**config.mk**
```make
export PLATFORM = asap7
export DESIGN_NAME = regfile_wport_arbiter
export DESIGN_NICKNAME = d
export VERILOG_FILES = /design/src/rtl/regfile_wport_arbiter.sv
export SDC_FILE = /design/constraint.sdc
export NUM_CORES = 1
export LEC_CHECK = 0
export ABC_CLOCK_PERIOD_IN_PS = 390
export BUFFER_PORTS_ARGS = -buffer_cell BUFx2_ASAP7_75t_R
export CORE_MARGIN = 1
export CORE_UTILIZATION = 30
export CORNER = TC
export DETAILED_ROUTE_END_ITERATION = 6
export SYNTH_ARGS = -nofsm -noshare
export SYNTH_HDL_FRONTEND = slang
export SYNTH_SLANG_ARGS = --single-unit
```
**constraint.sdc**
```tcl
# times in ps, capacitances in fF
create_clock -name clk -period 390 [get_ports clk]
set_input_delay 58.5 -clock clk [delete_from_list [all_inputs] [get_ports clk]]
set_output_delay 58.5 -clock clk [all_outputs]
set_load 2 [all_outputs]
```
**src/rtl/regfile_wport_arbiter.sv**
```systemverilog
`default_nettype none
// ============================================================================
// regfile_wport_arbiter
//   Arbitrates the single regfile write port between the WB stage and a
//   buffered long-latency unit, and keeps a scoreboard of pending LU writes.
//   Optional build macro RF_WPORT_STATS_EN adds stat_conflict_o/stat_hold_o.
//   Revision: 1.0
// ============================================================================
module regfile_wport_arbiter #(
   parameter int FIFO_DEPTH = 2,
   parameter int STARVE_MAX = 8
) (
   input  logic        clk,
   input  logic        start,
   input  logic        wb_regwrite_i,
   input  logic        wb_kill_i,
   input  logic [4:0]  wb_rd_i,
   input  logic [31:0] wb_wdata_i,
   input  logic        lu_valid_i,
   output logic        lu_ready_o,
   input  logic [4:0]  lu_rd_i,
   input  logic [31:0] lu_wdata_i,
   input  logic        issue_valid_i,
   input  logic [4:0]  issue_rd_i,
   input  logic [4:0]  rs1_d_i,
   input  logic [4:0]  rs2_d_i,
   output logic        rf_we_o,
   output logic [4:0]  rf_waddr_o,
   output logic [31:0] rf_wdata_o,
   output logic        wb_hold_o,
   output logic        stall_req_o,
`ifdef RF_WPORT_STATS_EN
   output logic [31:0] stat_conflict_o,
   output logic [15:0] stat_hold_o,
`endif
   output logic [31:0] pending_mask_o
);

   localparam int PW = (FIFO_DEPTH > 1) ? $clog2(FIFO_DEPTH) : 1;
   localparam int CW = PW + 1;
   localparam int SW = (STARVE_MAX > 1) ? $clog2(STARVE_MAX) : 1;
   localparam logic [CW-1:0] DEPTH_CNT   = CW'(FIFO_DEPTH);
   localparam logic [SW-1:0] STARVE_LAST = SW'(STARVE_MAX - 1);

   logic [4:0]    fifo_rd_q   [FIFO_DEPTH];
   logic [31:0]   fifo_data_q [FIFO_DEPTH];
   logic [PW-1:0] wr_ptr_q;
   logic [PW-1:0] rd_ptr_q;
   logic [CW-1:0] count_q;
   logic [SW-1:0] starve_q;
   logic          wb_hold_q;
   logic [31:0]   pending_q;
   logic [31:0]   pending_d;

   logic          fifo_empty;
   logic          fifo_full;
   logic          push;
   logic          pop;
   logic          wb_req;
   logic          starved;
   logic [4:0]    head_rd;
   logic [31:0]   head_data;
   logic          head_hit;

   assign fifo_empty = (count_q == '0);
   assign fifo_full  = (count_q == DEPTH_CNT);
   assign lu_ready_o = !fifo_full;
   // Results aimed at x0 are consumed from the LU but never stored.
   assign push       = lu_valid_i && lu_ready_o && (lu_rd_i != 5'd0);
   assign wb_req     = wb_regwrite_i && !wb_kill_i && (wb_rd_i != 5'd0) && !wb_hold_q;
   assign pop        = !wb_req && !fifo_empty;
   assign starved    = !fifo_empty && !pop;
   assign head_rd    = fifo_rd_q[rd_ptr_q];
   assign head_data  = fifo_data_q[rd_ptr_q];

   always_comb begin
      rf_we_o    = 1'b0;
      rf_waddr_o = 5'd0;
      rf_wdata_o = 32'd0;
      if (wb_req) begin
         rf_we_o    = 1'b1;
         rf_waddr_o = wb_rd_i;
         rf_wdata_o = wb_wdata_i;
      end else if (!fifo_empty) begin
         rf_we_o    = 1'b1;
         rf_waddr_o = head_rd;
         rf_wdata_o = head_data;
      end
   end

   // Issue is applied after the pop clear so a newer op keeps its bit.
   always_comb begin
      pending_d = pending_q;
      if (pop) begin
         pending_d[head_rd] = 1'b0;
      end
      if (issue_valid_i && (issue_rd_i != 5'd0)) begin
         pending_d[issue_rd_i] = 1'b1;
      end
      pending_d[0] = 1'b0;
   end

   assign head_hit    = !fifo_empty && !pop &&
                        ((head_rd == rs1_d_i) || (head_rd == rs2_d_i));
   assign stall_req_o = pending_q[rs1_d_i] | pending_q[rs2_d_i] | head_hit;

   assign wb_hold_o      = wb_hold_q;
   assign pending_mask_o = pending_q;

   always_ff @(posedge clk) begin
      if (push) begin
         fifo_rd_q[wr_ptr_q]   <= lu_rd_i;
         fifo_data_q[wr_ptr_q] <= lu_wdata_i;
      end
   end

   always_ff @(posedge clk or negedge start) begin
      if (!start) begin
         wr_ptr_q  <= '0;
         rd_ptr_q  <= '0;
         count_q   <= '0;
         starve_q  <= '0;
         wb_hold_q <= 1'b0;
         pending_q <= 32'd0;
      end else begin
         if (push) begin
            wr_ptr_q <= wr_ptr_q + PW'(1);
         end
         if (pop) begin
            rd_ptr_q <= rd_ptr_q + PW'(1);
         end
         case ({push, pop})
            2'b10:   count_q <= count_q + CW'(1);
            2'b01:   count_q <= count_q - CW'(1);
            default: count_q <= count_q;
         endcase
         pending_q <= pending_d;

         // A hold cycle always grants the head, so holds cannot repeat back-to-back.
         wb_hold_q <= 1'b0;
         if (!starved) begin
            starve_q <= '0;
         end else if (starve_q == STARVE_LAST) begin
            starve_q  <= '0;
            wb_hold_q <= 1'b1;
         end else begin
            starve_q <= starve_q + SW'(1);
         end
      end
   end

`ifdef RF_WPORT_STATS_EN
   logic [31:0] stat_conflict_q;
   logic [15:0] stat_hold_q;

   always_ff @(posedge clk or negedge start) begin
      if (!start) begin
         stat_conflict_q <= 32'd0;
         stat_hold_q     <= 16'd0;
      end else begin
         if (!fifo_empty && wb_req && (stat_conflict_q != '1)) begin
            stat_conflict_q <= stat_conflict_q + 32'd1;
         end
         if (wb_hold_q && (stat_hold_q != '1)) begin
            stat_hold_q <= stat_hold_q + 16'd1;
         end
      end
   end

   assign stat_conflict_o = stat_conflict_q;
   assign stat_hold_o     = stat_hold_q;
`endif

endmodule
`default_nettype wire

```
**asap7_excerpts/config.mk**
```make
# Some lines of asap7/config.mk
# A value set with ?= is a default, which the design's own settings replace.
export DONT_USE_CELLS          = *x1p*_ASAP7* *xp*_ASAP7*
export DONT_USE_CELLS          += SDF* ICG*
export PLACE_DENSITY ?= 0.60
export MIN_ROUTING_LAYER       ?= M2
export MIN_CLK_ROUTING_LAYER   ?= M4
export MAX_ROUTING_LAYER       ?= M7
```
**asap7_excerpts/tech.lef**
```lef
# Some lines of asap7/lef/asap7_tech_1x_201209.lef
LAYER M2
  TYPE ROUTING ;
  DIRECTION HORIZONTAL ;
  WIDTH 0.018 ;
  PITCH 0.045 0.036 ;
END M2
LAYER M3
  TYPE ROUTING ;
  DIRECTION VERTICAL ;
  PITCH 0.036 ;
  WIDTH 0.018 ;
END M3
LAYER M4
  TYPE ROUTING ;
  DIRECTION HORIZONTAL ;
  PITCH 0.048 ;
  WIDTH 0.024 ;
END M4
LAYER M5
  TYPE ROUTING ;
  DIRECTION VERTICAL ;
  PITCH 0.048 ;
  WIDTH 0.024 ;
END M5
LAYER M6
  TYPE ROUTING ;
  DIRECTION HORIZONTAL ;
  PITCH 0.064 ;
  WIDTH 0.032 ;
END M6
LAYER M7
  TYPE ROUTING ;
  DIRECTION VERTICAL ;
  PITCH 0.064 ;
  WIDTH 0.032 ;
  TYPE ROUTING ;
  DIRECTION VERTICAL ;
END M7
# Some lines of asap7/lef/asap7sc7p5t_28_R_1x_220121a.lef
SITE asap7sc7p5t
  CLASS CORE ;
  SIZE 0.054 BY 0.270 ;
END asap7sc7p5t
```
**asap7_excerpts/setRC.tcl**
```tcl
# Some lines of asap7/setRC.tcl
# kohm/um and fF/um, for estimates until the routed wires are extracted.
set_layer_rc -layer M2 -resistance 4.62311E-02 -capacitance 1.84542E-01
set_layer_rc -layer M3 -resistance 3.63251E-02 -capacitance 1.53955E-01
set_layer_rc -layer M4 -resistance 2.03083E-02 -capacitance 1.89434E-01
set_layer_rc -layer M5 -resistance 1.93005E-02 -capacitance 1.71593E-01
set_layer_rc -layer M6 -resistance 1.18619E-02 -capacitance 1.76146E-01
set_layer_rc -layer M7 -resistance 1.25311E-02 -capacitance 1.47030E-01
set_wire_rc -signal -resistance 3.23151E-02 -capacitance 1.73323E-01
set_wire_rc -clock -resistance 5.13971E-02 -capacitance 1.44549E-01
```
**asap7_excerpts/cells.lib**
```liberty
/* Parts of the Liberty data used for synthesis and timing (excerpt, values as in the source).
   Cells: for some kinds of gate, the type with the most instances after synthesis (run 1). Some
   cells of the worst setup path after layout (run 1) are included. Some of that path's arcs have
   their delay table, with only the index points near the path's slews and loads. Where several
   tables fit an arc's edges, the slowest sets its delay; tables that set no delay on this path are
   left out. Units and nominal conditions, the same in each file, are given once. Everything else is
   left out. */
/* asap7/lib/NLDM/asap7sc7p5t_AO_RVT_TT_nldm_211120.lib.gz */
library (asap7sc7p5t_AO_RVT_TT_nldm_211120) {
  delay_model : table_lookup;
  capacitive_load_unit (1,ff);
  leakage_power_unit : "1pW";
  time_unit : "1ps";
  voltage_unit : "1V";
  nom_temperature : 25;
  nom_voltage : 0.7;
  operating_conditions (PVT_0P7V_25C) {
    process : 1;
    temperature : 25;
    voltage : 0.7;
  }
  lu_table_template (delay_template_7x7_x1) {
    variable_1 : input_net_transition;
    variable_2 : total_output_net_capacitance;
  }
  cell (AO21x1_ASAP7_75t_R) {
    area : 0.08748;
    leakage_power () {
      value : 121.333;
    }
    pin (Y) {
      direction : output;
      function : "(A1 * A2) + (B)";
    }
    pin (A1) {
      direction : input;
      capacitance : 0.556025;
    }
    pin (A2) {
      direction : input;
      capacitance : 0.57002;
    }
    pin (B) {
      direction : input;
      capacitance : 0.570737;
    }
  }
  cell (AO32x1_ASAP7_75t_R) {
    area : 0.11664;
    pin (Y) {
      direction : output;
      function : "(A1 * A2 * A3) + (B1 * B2)";
      timing () {
        related_pin : "B1";
        timing_sense : positive_unate;
        timing_type : combinational;
        when : "(A1 * A2 * !A3 * B2)";
        cell_fall (delay_template_7x7_x1) {
          index_1 ("10, 20");
          index_2 ("0.72, 1.44, 2.88");
          values ( \
            "29.5465, 33.0748, 38.6973", \
            "32.463, 35.9005, 41.6236" \
          );
        }
      }
    }
    pin (A1) {
      direction : input;
      capacitance : 0.502399;
    }
    pin (A2) {
      direction : input;
      capacitance : 0.416872;
    }
    pin (A3) {
      direction : input;
      capacitance : 0.465327;
    }
    pin (B1) {
      direction : input;
      capacitance : 0.443051;
    }
    pin (B2) {
      direction : input;
      capacitance : 0.401133;
    }
  }
}
/* asap7/lib/NLDM/asap7sc7p5t_INVBUF_RVT_TT_nldm_220122.lib.gz */
library (asap7sc7p5t_INVBUF_RVT_TT_nldm_211120) {
  lu_table_template (delay_template_7x7_x1) {
    variable_1 : input_net_transition;
    variable_2 : total_output_net_capacitance;
  }
  cell (BUFx3_ASAP7_75t_R) {
    area : 0.08748;
    pin (Y) {
      direction : output;
      function : "A";
      timing () {
        related_pin : "A";
        timing_sense : positive_unate;
        timing_type : combinational;
        cell_fall (delay_template_7x7_x1) {
          index_1 ("10, 20, 40");
          index_2 ("1.44, 2.88");
          values ( \
            "18.3329, 20.5664", \
            "22.0225, 24.2364", \
            "28.2286, 30.5576" \
          );
        }
      }
    }
    pin (A) {
      direction : input;
      capacitance : 0.62959;
    }
  }
  cell (INVx1_ASAP7_75t_R) {
    area : 0.04374;
    leakage_power () {
      value : 51.1588;
    }
    pin (Y) {
      direction : output;
      function : "!A";
    }
    pin (A) {
      direction : input;
      capacitance : 0.619928;
    }
  }
}
/* asap7/lib/NLDM/asap7sc7p5t_OA_RVT_TT_nldm_211120.lib.gz */
library (asap7sc7p5t_OA_RVT_TT_nldm_211120) {
  lu_table_template (delay_template_7x7_x1) {
    variable_1 : input_net_transition;
    variable_2 : total_output_net_capacitance;
  }
  cell (OA211x2_ASAP7_75t_R) {
    area : 0.11664;
    pin (Y) {
      direction : output;
      function : "(A1 * B * C) + (A2 * B * C)";
      timing () {
        related_pin : "B";
        timing_sense : positive_unate;
        timing_type : combinational;
        when : "(A1 * A2 * C)";
        cell_fall (delay_template_7x7_x1) {
          index_1 ("5, 10, 20");
          index_2 ("1.44, 2.88");
          values ( \
            "35.09, 39.0991", \
            "36.8354, 40.8781", \
            "40.1358, 44.159" \
          );
        }
      }
    }
    pin (A1) {
      direction : input;
      capacitance : 0.488092;
    }
    pin (A2) {
      direction : input;
      capacitance : 0.516908;
    }
    pin (B) {
      direction : input;
      capacitance : 0.393812;
    }
    pin (C) {
      direction : input;
      capacitance : 0.404454;
    }
  }
}
/* asap7/lib/NLDM/asap7sc7p5t_SEQ_RVT_TT_nldm_220123.lib */
library (asap7sc7p5t_SEQ_RVT_TT_nldm_220123) {
  lu_table_template (delay_template_7x7) {
    variable_1 : input_net_transition;
    variable_2 : total_output_net_capacitance;
  }
  cell (DFFASRHQNx1_ASAP7_75t_R) {
    area : 0.37908;
    pin (QN) {
      direction : output;
      function : "IQN";
      timing () {
        related_pin : "CLK";
        timing_sense : non_unate;
        timing_type : rising_edge;
        cell_rise (delay_template_7x7) {
          index_1 ("10, 20, 40");
          index_2 ("2.88, 5.76, 11.52");
          values ( \
            "66.7304, 80.8384, 105.117", \
            "70.0939, 84.197, 108.496", \
            "75.668, 89.7751, 114.05" \
          );
        }
      }
    }
    pin (CLK) {
      direction : input;
      capacitance : 0.462899;
    }
    pin (D) {
      direction : input;
      capacitance : 0.561679;
    }
    pin (RESETN) {
      direction : input;
      capacitance : 0.73979;
    }
    pin (SETN) {
      direction : input;
      capacitance : 1.07945;
    }
    ff (IQN,IQNN) {
      clear : "!SETN";
      clocked_on : "CLK";
      next_state : "!D";
      preset : "!RESETN";
    }
  }
  cell (DFFHQNx1_ASAP7_75t_R) {
    area : 0.2916;
    leakage_power () {
      value : 229.737;
    }
    pin (QN) {
      direction : output;
      function : "IQN";
    }
    pin (CLK) {
      direction : input;
      capacitance : 0.474736;
    }
    pin (D) {
      direction : input;
      capacitance : 0.558822;
    }
    ff (IQN,IQNN) {
      clocked_on : "CLK";
      next_state : "!D";
    }
  }
}
/* asap7/lib/NLDM/asap7sc7p5t_SIMPLE_RVT_TT_nldm_211120.lib.gz */
library (asap7sc7p5t_SIMPLE_RVT_TT_nldm_211120) {
  lu_table_template (delay_template_7x7_x1) {
    variable_1 : input_net_transition;
    variable_2 : total_output_net_capacitance;
  }
  cell (NAND2x1_ASAP7_75t_R) {
    area : 0.08748;
    leakage_power () {
      value : 91.2355;
    }
    pin (Y) {
      direction : output;
      function : "(!A) + (!B)";
      timing () {
        related_pin : "B";
        timing_sense : negative_unate;
        timing_type : combinational;
        cell_fall (delay_template_7x7_x1) {
          index_1 ("40, 80");
          index_2 ("0.72, 1.44");
          values ( \
            "12.9037, 16.8992", \
            "15.9811, 21.3879" \
          );
        }
      }
    }
    pin (A) {
      direction : input;
      capacitance : 0.990183;
    }
    pin (B) {
      direction : input;
      capacitance : 0.990331;
    }
  }
  cell (NOR2x1_ASAP7_75t_R) {
    area : 0.08748;
    leakage_power () {
      value : 82.0628;
    }
    pin (Y) {
      direction : output;
      function : "(!A * !B)";
    }
    pin (A) {
      direction : input;
      capacitance : 1.00136;
    }
    pin (B) {
      direction : input;
      capacitance : 1.01718;
    }
  }
  cell (OR4x1_ASAP7_75t_R) {
    area : 0.10206;
    pin (Y) {
      direction : output;
      function : "(A) + (B) + (C) + (D)";
      timing () {
        related_pin : "D";
        timing_sense : positive_unate;
        timing_type : combinational;
        cell_fall (delay_template_7x7_x1) {
          index_1 ("5, 10, 20");
          index_2 ("0.72, 1.44");
          values ( \
            "36.674, 40.7448", \
            "37.6846, 41.7428", \
            "39.549, 43.6281" \
          );
        }
      }
    }
    pin (A) {
      direction : input;
      capacitance : 0.596175;
    }
    pin (B) {
      direction : input;
      capacitance : 0.551855;
    }
    pin (C) {
      direction : input;
      capacitance : 0.547777;
    }
    pin (D) {
      direction : input;
      capacitance : 0.567232;
    }
  }
}
```
The excerpt's cells in the synthesized netlist (run 1)
Cells by type: AO21x1 (count 108, total area 9.448 um2); NAND2x1 (count 104, total area 9.098 um2); DFFHQNx1 (count 74, total area 21.578 um2); NOR2x1 (count 73, total area 6.386 um2); INVx1 (count 55, total area 2.406 um2); AO32x1 (count 43, total area 5.016 um2); DFFASRHQNx1 (count 39, total area 14.784 um2); OA211x2 (count 27, total area 3.149 um2); OR4x1 (count 7, total area 0.714 um2); BUFx3 (count 7, total area 0.612 um2); other types (26) (count 166, total area 17.117 um2); all cells (count 703, total area 90.309 um2).

Slew, load and delay along the final worst setup path (run 1)
With extracted wires. A load is pins plus wire; the timer also models wire resistance, so a delay can differ from the table's value at that load.

Kind: reg2out. Launch clock arrival: 82.1 ps.

Arc by arc: DFFASRHQNx1 (pins CLK->QN, edge in and out rise->rise, input wire delay 0.0 ps, input slew 14.3 ps, load 3.93 fF, arc delay 73.2 ps); NAND2x1 (pins B->Y, edge in and out rise->fall, input wire delay 0.3 ps, input slew 49.5 ps, load 0.48 fF, arc delay 12.2 ps); OA211x2 (pins B->Y, edge in and out fall->fall, input wire delay 0.0 ps, input slew 14.9 ps, load 0.61 fF, arc delay 36.1 ps); OA211x2 (pins A1->Y, edge in and out fall->fall, input wire delay 0.1 ps, input slew 12.6 ps, load 0.55 fF, arc delay 31.1 ps); AO221x1 (pins C->Y, edge in and out fall->fall, input wire delay 0.0 ps, input slew 13.1 ps, load 0.84 fF, arc delay 31.9 ps); AO32x1 (pins B1->Y, edge in and out fall->fall, input wire delay 0.1 ps, input slew 12.9 ps, load 0.62 fF, arc delay 29.9 ps); OR4x1 (pins D->Y, edge in and out fall->fall, input wire delay 0.0 ps, input slew 11.1 ps, load 1.13 fF, arc delay 40.1 ps); BUFx3 (pins A->Y, edge in and out fall->fall, input wire delay 0.2 ps, input slew 17.0 ps, load 2.26 fF, arc delay 22.0 ps).

Arrival: 359.7 ps. Data required time: 331.5 ps. Setup slack: -28.2 ps.

==> results of run 1 <==
[worst max path at each step]
stage,startpoint,end,cells after the start
detailed placement,rs2_d_i[2],stall_req_o,9
CTS,pending_mask_o[15],stall_req_o,7
global route,pending_mask_o[15],stall_req_o,7
finish,pending_mask_o[15],stall_req_o,7
floorplan,rd_ptr_q,stall_req_o,7
global placement,rs2_d_i[2],stall_req_o,9
[final cells by class]
type	instances	area, um2
sequential	113	36.36
tap	126	3.674
inverter	57	2.566
fill	1517	177.4
clock buffer	21	4.884
tie	40	1.750
timing repair buffer	237	18.66
clock inverter	11	1.064
multi-input combinational	485	47.62
[timing repair]
item / CTS / global route
hold endpoints to repair: 67 / 5
endpoints found under the setup margin: 38 / 38
resized for setup: 8 / 22
hold buffers: 35 / 3
pin swaps: 7 / 7
cloned: 0 / 1
setup buffers: 10 / 8
[power by group]
part | leakage, nW | internal, mW | switching (mW)
logic | 55.2 | 0.593 | 0.602
clock network | 8.79 | 0.282 | 0.169
registers | 24.1 | 0.635 | 0.151
total | 88.1 | 1.51 | 0.922
[kinds of logic after synthesis]
kind of cell / count (synthesis) / synth area share
XOR/XNOR: 12 / 0.02131
AND/OR/NAND/NOR: 249 / 0.2457
AO/OA/AOI/OAI: 224 / 0.2561
other: 2 / 0.0009687
flip-flops: 113 / 0.4026
buffers and inverters: 103 / 0.07330
[placed cells by master (no fill, tap or decap), drive strengths merged, types with 2 or more instances in the layout]
| master | count |
|---|---|
| AND4 | 2 |
| DFFASRHQN | 39 |
| OR2 | 3 |
| AOI21 | 8 |
| DFFHQN | 74 |
| BUF | 258 |
| NOR2 | 73 |
| INV | 68 |
| AO221 | 2 |
| OAI21 | 24 |
| OR5 | 2 |
| OR4 | 7 |
| XNOR2 | 11 |
| AND5 | 2 |
| OR3 | 21 |
| AO21 | 108 |
| NAND2 | 104 |
| AND2 | 15 |
| AO32 | 43 |
| OA211 | 27 |
| TIEHI | 39 |
| OA21 | 7 |
| OA22 | 2 |
| AND3 | 19 |
[metal layers]
metal / up-vias / wire [um] / track usage
M7: - / 0 / 0
M1: 2889 / - / -
M2: 3990 / 986 / 0.1806
M6: 0 / 0 / 0
M3: 454 / 1075 / 0.1447
M4: 60 / 316 / 0.04168
M5: 2 / 51 / 0.01563
[flip-flops by register name (all words and copies together), names as in the netlist]
signal          flops
count_q             2
fifo_data_q        64
fifo_rd_q          10
pending_mask_o     31
rd_ptr_q            1
starve_q            3
wb_hold_o           1
wr_ptr_q            1
[through the flow]
step | setup TNS, ps | cell area, um2
after floorplan | 0 | 91.97
after global placement | 0 | 105.2
after detailed placement | 0 | 105.2
after CTS | -30.52 | 114.9
after global routing | -46.92 | 116.6
final | -28.23 | 116.6
==> flow_metrics.tcl, run 1 <==
set metrics [dict create \
    grt_pass1_wl_um 3625 \
    rr_endpoint "fifo_data_q[1][25]" \
    via_per_inst 6.784 \
    synth_cell_types 36 \
    grtUsageTotal 0.07793 \
    syn-mean-instance-area_um2 0.1285 \
    io_pins 168 \
    ys_async_sr_fraction 0.3451 \
    fp.dieW_um 19.35 \
    clk_pin_slew_ps 15 \
    wl_per_cell_um 2.229 \
    setup_viol 1 \
    wl_um 2430 \
    synth.top_cell.area_share 0.2389 \
    grt_max_degree 65 \
    outcome "complete, but fails checks" \
    path_cells "NAND2x1 -> OA211x2 -> OA211x2 -> AO221x1 -> AO32x1 -> OR4x1 -> BUFx3" \
    synth_area_leaders "DFFHQNx1 (24%), DFFASRHQNx1 (16%), AO21x1 (10%), NAND2x1 (10%), NOR2x1 (7.1%)" \
    coreArea_um2 293.9 \
    synthTopCellsByCount "AO21x1 (108), NAND2x1 (104), DFFHQNx1 (74), NOR2x1 (73), INVx1 (55)" \
    p_per_area_mw_per_mm2 20860 \
    clock_path_buffers 2 \
    fp.dieArea_um2 374.4 \
    insertion_delay_ps 83 \
    area_growth_pct 29.09 \
    cp.required_ps 332 \
    synth_area_um2 90.31 \
    num_antenna_cells 0 \
    rr_worst_depth 7 \
    peakVddDrop_uv 5199 \
    fin_crit_sh 1.072 \
    dp_slack_ps 21.75 \
    hp-class "in2async" \
    worstSetupPathType "reg2out" \
    start_kind "register" \
    fin_ws_ps -28.23 \
    hold_viol_final 0 \
    post-dp-hpwl_um 1793 \
    numPortBuffers 166 \
    synth.most_common_cell "AO21x1" \
    critPathArrivalTime_ps 360 \
    syn_inst 703 \
    violations "negative setup slack" \
    synth-main-ff-cell "DFFHQNx1" \
    dp.cells 1001 \
    drv_slew 0 \
    max_freq_mhz 2391 \
    min_period_ps 418.2 \
    initial_utilization 0.3072 \
    final_core_util 0.3966 \
    rrSetupSlack_ps 76 \
    crit_buf_inv 1 \
    cts_root_buf "BUFx4" \
    rows 63 \
    num_vias 7395 \
    crit_path_end_kind "output pin" \
    drc 0 \
    p_total_mw 2.432 \
    die_h_um 19.35 \
    maxCapViolCount 0 \
    cp_slowest_stage_delay_ps 73 \
    final.setup_skew_ps 4.795 \
    stdcell_count 1090 \
    synth_warnings 1 \
    ys_seq_area_frac 0.4026 \
    yosysTopAreaCell "DFFHQNx1" \
    gp_congestion 0.5835 \
    rsz0062_at_grt "yes" \
    slew_headroom 0.4288 \
    r2r-start "count_q[0]" \
    cp_slowest_cell "DFFASRHQNx1" \
    path_max_fanout 4 \
    drive_gt1_frac 0.3579 \
    drt_pass1_iterations 4 \
    htree_levels 4 \
    grt_pass1_vias 6834 \
    cts_buffers 17 \
    worstMarginPinSlew_ps 182.8 \
    cpMostUsedCell "OA211x2" \
    clock-sinks 113 \
    cts_tree "built" \
    critPathTopFamily "compound AO/OA/AOI/OAI gates" \
    drtAntennaViolNets 0 \
    holdWs_ps 4.164 \
    p_leak_nw 88.12 \
    ys_ff_latch 113 \
    overflow 0 \
    drt_iter0_markers 190 \
    nNetsFinal 1046 \
]
Power figures use the tool's default switching activity.
==> run 2, diff against run 1 <==
--- a/config.mk
+++ b/config.mk
@@ -15,2 +15,3 @@
 export SYNTH_HDL_FRONTEND = slang
 export SYNTH_SLANG_ARGS = --single-unit
+export TNS_END_PERCENT = 1
==> constraint.sdc (replaced) <==
# times in ps, capacitances in fF
create_clock -name clk -period 390 [get_ports clk]
set_input_delay 19.5 -clock clk [delete_from_list [all_inputs] [get_ports clk]]
set_output_delay 19.5 -clock clk [all_outputs]
set_load 2 [all_outputs]
==> run 2 against run 1 <==
  * The flow now finishes without violations
  * Largest cell class unchanged
  * Critical path type unchanged
  * Clock power increased by 17%
  * Worst hold slack got worse by 1.5 ps
  * Sequential share of layout area down 2.1 points
==> flow_metrics.tcl, run 2 (same netlist as run 1, synthesis figures left out) <==
set metrics [dict create \
    dp.cells 998 \
    wl_m2_um 949 \
    num_antenna_cells 0 \
    max_freq_mhz 2578 \
    min_to "pending_mask_o[9]" \
    drv_slew 0 \
    maxCapViolCount 0 \
    die_h_um 19.35 \
    hp-class "in2reg" \
    slew_headroom 0.4443 \
    path_max_fanout 8 \
    holdPathStages 4 \
    p_sw_mw 0.9236 \
    m3_length_um 1106 \
    cts_tree "built" \
    fin_ws_ps 2.041 \
    largest_reg_flops 64 \
    crit_path_end_kind "output pin" \
    grt_pass1_vias 7347 \
    regArea_um2 36.36 \
    numPortBuffers 166 \
    wl_per_cell_um 2.022 \
    area_growth_pct 38.21 \
    cts_root_buf "BUFx4" \
    placed_cell_area_um2 104.9 \
    initial_utilization 0.3072 \
    critPathArrivalTime_ps 368 \
    drt_iter0_markers 135 \
    peakVddDrop_uv 6443 \
    grtUsageTotal 0.07847 \
    drt_pass1_iterations 4 \
    mostFrequentLayoutCell "BUFx2" \
    drc 0 \
    most-common-layout-cells "BUFx2 (333), AO21x1 (106), NAND2x1 (104)" \
    combPwrFrac 0.481 \
    via_per_inst 6.621 \
    drive_gt1_frac 0.4225 \
    p_total_mw 2.553 \
    rr_worst_depth 8 \
    worstMarginPinSlew_ps 177.8 \
    wl_um 2433 \
    largest-register "fifo_data_q" \
    start_kind "register" \
    fin_crit_sh 0.9948 \
    rrSetupSlack_ps 59 \
    internal-power_mw 1.629 \
    fp.dieW_um 19.35 \
    coreArea_um2 293.9 \
    clock_path_buffers 2 \
    gp_congestion 0.5752 \
    p_per_area_mw_per_mm2 20450 \
    num_vias 7965 \
    p_sw_frac 0.3618 \
    r2r-start "count_q[0]" \
    final.setup_skew_ps 4.730 \
    insertion_delay_ps 82 \
    clock-sinks 113 \
    hold_path.startpoint "issue_rd_i[4]" \
    holdWs_ps 2.616 \
    cts_buffers 17 \
    worstSetupPathType "reg2out" \
    dp_slack_ps 73.95 \
    io_pins 168 \
    design_area_um2 124.8 \
    grt_pass1_wl_um 3723 \
    htree_levels 4 \
    overflow 0 \
    clkPwrFrac 0.207 \
    grt_max_degree 40 \
    p_leak_nw 95.92 \
    min_period_ps 388.0 \
    nNetsFinal 1159 \
    setup_viol 0 \
    fill_cells 1449 \
    multi_input_area_um2 47.33 \
    cp.required_ps 371 \
    rsz0062_at_grt "yes" \
    outcome "finished clean" \
    hold_viol_final 0 \
    post-dp-hpwl_um 1770 \
    rows 63 \
    fp.dieArea_um2 374.4 \
    stdcell_count 1203 \
    drtAntennaViolNets 0 \
    clk_pin_slew_ps 14 \
    seqPwrFrac 0.311 \
    m4_length_um 332 \
    rr_endpoint "fifo_data_q[0][18]" \
]
## run 2: cell count changes in the layout (fill, tap and decap cells not counted), moves of 2 or more
| cell | delta |
|---|---|
| BUFx2 | +131 |
| BUFx3 | -11 |
| INVx5 | -4 |
| BUFx24 | +3 |
| AND2x2 | +2 |
| AND2x4 | -2 |
## run 2: metrics by stage
stage                     utilization  setup TNS (ps)
after floorplan                     -               0
after global placement         0.3567               0
after detailed placement       0.3567               0
after CTS                      0.4233               0
after global routing           0.4247          -12.89
final                          0.4247               0
## run 2: cell type report
cell class                      count  area share
Tap cell                          126     0.02944
Clock inverter                      4    0.003154
Inverter                           57     0.02044
Sequential cell                   113      0.2913
Multi-Input combinational cell    485      0.3792
Timing Repair Buffer              349      0.2087
Tie cell                           40     0.01402
Clock buffer                       28     0.05338
Timing Repair inverter              1   0.0003504
## run 2: power by group through the flow
stage	combinational [mW]	clock (mW)	sequential, mW
6_report	1.23	0.528	0.795
3_3_place_gp	1.09	0	0.803
2_1_floorplan	0.875	0	0.780
5_1_grt	1.29	0.545	0.806
4_1_cts	1.21	0.533	0.795
3_5_place_dp	1.10	0	0.803
## run 2: how the worst max path moves through the flow
stage / startpoint / to / slack (ps) / cells after the start
global placement: rd_ptr_q / stall_req_o / 77 / 7
finish: rd_ptr_q / stall_req_o / 2 / 7
CTS: rd_ptr_q / stall_req_o / 1 / 7
detailed placement: rd_ptr_q / stall_req_o / 74 / 7
floorplan: rd_ptr_q / stall_req_o / 110 / 7
global route: rd_ptr_q / stall_req_o / -13 / 7
## run 2: critical path, stage by stage, from the launching register on
cell         delay (ps)
DFFASRHQNx1          85
AND2x2               38
AOI21x1              31
XNOR2x2              44
AND3x1               16
AND4x1               16
OR4x1                33
BUFx3                21
## run 2: per-layer routing
metal  share of wire  GRT usage  up-vias
M2              0.39     0.1812     4217
M3              0.45     0.1491      572
M5             0.018    0.01430        0
M4              0.14    0.03966       61
M7                 0          0        -
M6                 0          0        0
M1                 -          -     3115
## run 2: timing repair
action	4_1_cts	5_1_grt
setup endpoints to repair	31	33
hold buffers	166	0
setup buffers	3	3
pin swaps	2	5
endpoints found under the hold margin	145	0
gates resized for setup	5	4
gates cloned	0	1
==> run 3, diff against run 2 <==
Settings changed: ABC_AREA set to 1.
==> run 3 against run 2 <==
  * Critical path type unchanged
  * Sequential power is essentially flat
  * Fmax grew 3.9%
  * Largest power group unchanged
  * Setup slack gained 15 ps
  * Combinational power grew 3%
  * Via count grew 5.9%
  * Critical endpoint is now rf_wdata_o[27]
==> flow_metrics.tcl, run 3 <==
set metrics [dict create \
    outcome "finished clean" \
    cp.required_ps 371 \
    nNetsFinal 1235 \
    clock-sinks 113 \
    internal-power_mw 1.466 \
    clk_pin_slew_ps 16 \
    start_kind "register" \
    ys_seq_area_frac 0.3632 \
    grt_max_degree 75 \
    most-common-layout-cells "BUFx2 (330), NAND2x1 (165), INVx1 (74), DFFHQNx1 (74), OA21x2 (67)" \
    final_core_util 0.4068 \
    wl_um 2640 \
    drtAntennaViolNets 0 \
    via_per_inst 6.552 \
    path_max_fanout 68 \
    fp.dieW_um 20.27 \
    overflow 0 \
    mostFrequentLayoutCell "BUFx2" \
    tns_ps 0 \
    synth_cell_types 34 \
    synth.most_common_cell "NAND2x1" \
    grtUsageTotal 0.07827 \
    initial_utilization 0.3041 \
    synth.top_cell.area_share 0.2155 \
    placed_cell_area_um2 113.0 \
    numPortBuffers 166 \
    die_h_um 20.27 \
    p_per_area_mw_per_mm2 18620 \
    largest_reg_flops 64 \
    insertion_delay_ps 84 \
    syn-mean-instance-area_um2 0.1275 \
    maxCapViolCount 0 \
    drv_slew 0 \
    largest-register "fifo_data_q" \
    min_period_ps 373.4 \
    design_area_um2 133.9 \
    grt_pass1_vias 7793 \
    final.setup_skew_ps 5.698 \
    drc 0 \
    hp-class "in2reg" \
    holdWs_ps 2.249 \
    synth_area_leaders "DFFHQNx1 (22%), NAND2x1 (15%), DFFASRHQNx1 (15%), OA21x2 (6.8%), OAI21x1 (5.4%)" \
    synthTopCellsByCount "NAND2x1 (173), DFFHQNx1 (74), INVx1 (74), OA21x2 (67), NOR2x1 (55)" \
    num_vias 8432 \
    p_leak_nw 100.6 \
    setup_viol 0 \
    htree_levels 4 \
    crit_path_end_kind "output pin" \
    drive_gt1_frac 0.4206 \
    clkPwrFrac 0.171 \
    p_sw_mw 1.027 \
    ys_async_sr_fraction 0.3451 \
    num_antenna_cells 0 \
    clock_path_buffers 2 \
    critPathArrivalTime_ps 354 \
    cts_buffers 17 \
    syn_inst 785 \
    slew_headroom 0.3991 \
    fin_crit_sh 0.9573 \
    grt_pass1_wl_um 4048 \
    hold_viol_final 0 \
    yosysTopAreaCell "DFFHQNx1" \
    io_pins 168 \
    synth_area_um2 100.1 \
    worstSetupPathType "reg2out" \
    wl_per_cell_um 2.051 \
    drt_iter0_markers 109 \
    cts_tree "built" \
    post-dp-hpwl_um 1813 \
    cts_root_buf "BUFx4" \
    ys_ff_latch 113 \
    gp_congestion 0.5648 \
    synth-main-ff-cell "DFFHQNx1" \
    combPwrFrac 0.511 \
    peakVddDrop_uv 5928 \
    multi_input_area_um2 55.04 \
    rsz0062_at_grt "no" \
    coreArea_um2 329.2 \
    synth_warnings 1 \
    fin_ws_ps 16.65 \
    fp.dieArea_um2 410.8 \
    max_freq_mhz 2678 \
    p_sw_frac 0.4120 \
    drt_pass1_iterations 4 \
    seqPwrFrac 0.318 \
    area_growth_pct 33.74 \
    fill_cells 1640 \
    dp_slack_ps 83.65 \
    worstMarginPinSlew_ps 192.3 \
    regArea_um2 36.36 \
    rows 67 \
]
[run 3: changes by cell type after synthesis, moves of 22 or more]
cell     previous run  this run
OAI21x1            24        46
AOI21x1             8        44
NAND2x1           104       173
OAI22x1             0        22
OA211x2            27         0
AO21x1            108        12
OA21x2              7        67
[run 3: worst paths after layout]
| check | startpoint | slack (ps) | endpoint | depth (start not counted) |
|---|---|---|---|---|
| worst max-delay path | wb_hold_o | 17 | rf_wdata_o[27] | 7 |
| worst min-delay path | lu_rd_i[4] | 2 | fifo_rd_q[1][4] | 5 |
| worst max register to register | rd_ptr_q | 66 | pending_mask_o[29] | 10 |
| worst min register to register | pending_mask_o[10] | 55 | pending_mask_o[10] | 1 |
| max in group asynchronous | start | 322 | pending_mask_o[4] | 4 |
| min in group asynchronous | start | 10 | wr_ptr_q | 4 |
[run 3: metal layers]
layer  wire, um  part of all wire  vias up  global-route usage
M1            -                 -     3291                   -
M2         1063              0.40     4536              0.1844
M3         1225              0.46      497              0.1487
M4          264              0.10       98             0.02763
M5           78             0.030        5             0.02068
M6            0                 0        5                   0
M7            9            0.0034        -            0.002062
[run 3: final cells by class]
type                       count  area share
clock buffer                  18     0.02842
clock inverter                14     0.02559
inverter                      78     0.02602
multi-input combinational    539      0.4110
sequential                   113      0.2716
tap                          134     0.02918
tie                           40     0.01307
timing repair buffer         351      0.1951
[run 3: power by group through the flow]
| stage | Sequential (mW) | Clock [mW] | Combinational, mW |
|---|---|---|---|
| CTS | 0.791 | 0.431 | 1.23 |
| global route | 0.805 | 0.444 | 1.34 |
| finish | 0.793 | 0.427 | 1.27 |
| global placement | 0.801 | 0 | 1.14 |
| floorplan | 0.781 | 0 | 0.963 |
| detailed placement | 0.801 | 0 | 1.14 |
[run 3: cells by family after synthesis]
kind of cell	share of synthesized area
AOI/OAI and AO/OA	0.2615
xor gates and xnor gates	0.01281
buffers and inverters	0.09160
DFF	0.3632
other	0.0008737
and+or+nand+nor	0.2700
[run 3: repair_timing]
| item | in CTS | in global routing |
|---|---|---|
| setup buffers | 0 | 10 |
| resized for setup | 3 | 14 |
| gates cloned | 0 | 1 |
| hold endpoints to repair | 146 | 5 |
| pin swaps | 0 | 9 |
| hold buffers | 163 | 2 |
| setup endpoints to repair | 1 | 17 |
[run 3: stage by stage]
stage	std cells	total power, mW
global placement	1079	1.941
finish	1287	2.493
detailed placement	1079	1.943
global route	1287	2.590
CTS	1274	2.456
floorplan	823	1.744
[run 3: worst max-delay path, stage by stage, from the launching register on]
cell and delay (ps):
DFFASRHQNx1 60, AND3x1 33, OAI21x1 20, INVx1 18, NOR2x1 13, BUFx8 43
AO32x1 46, BUFx2 23
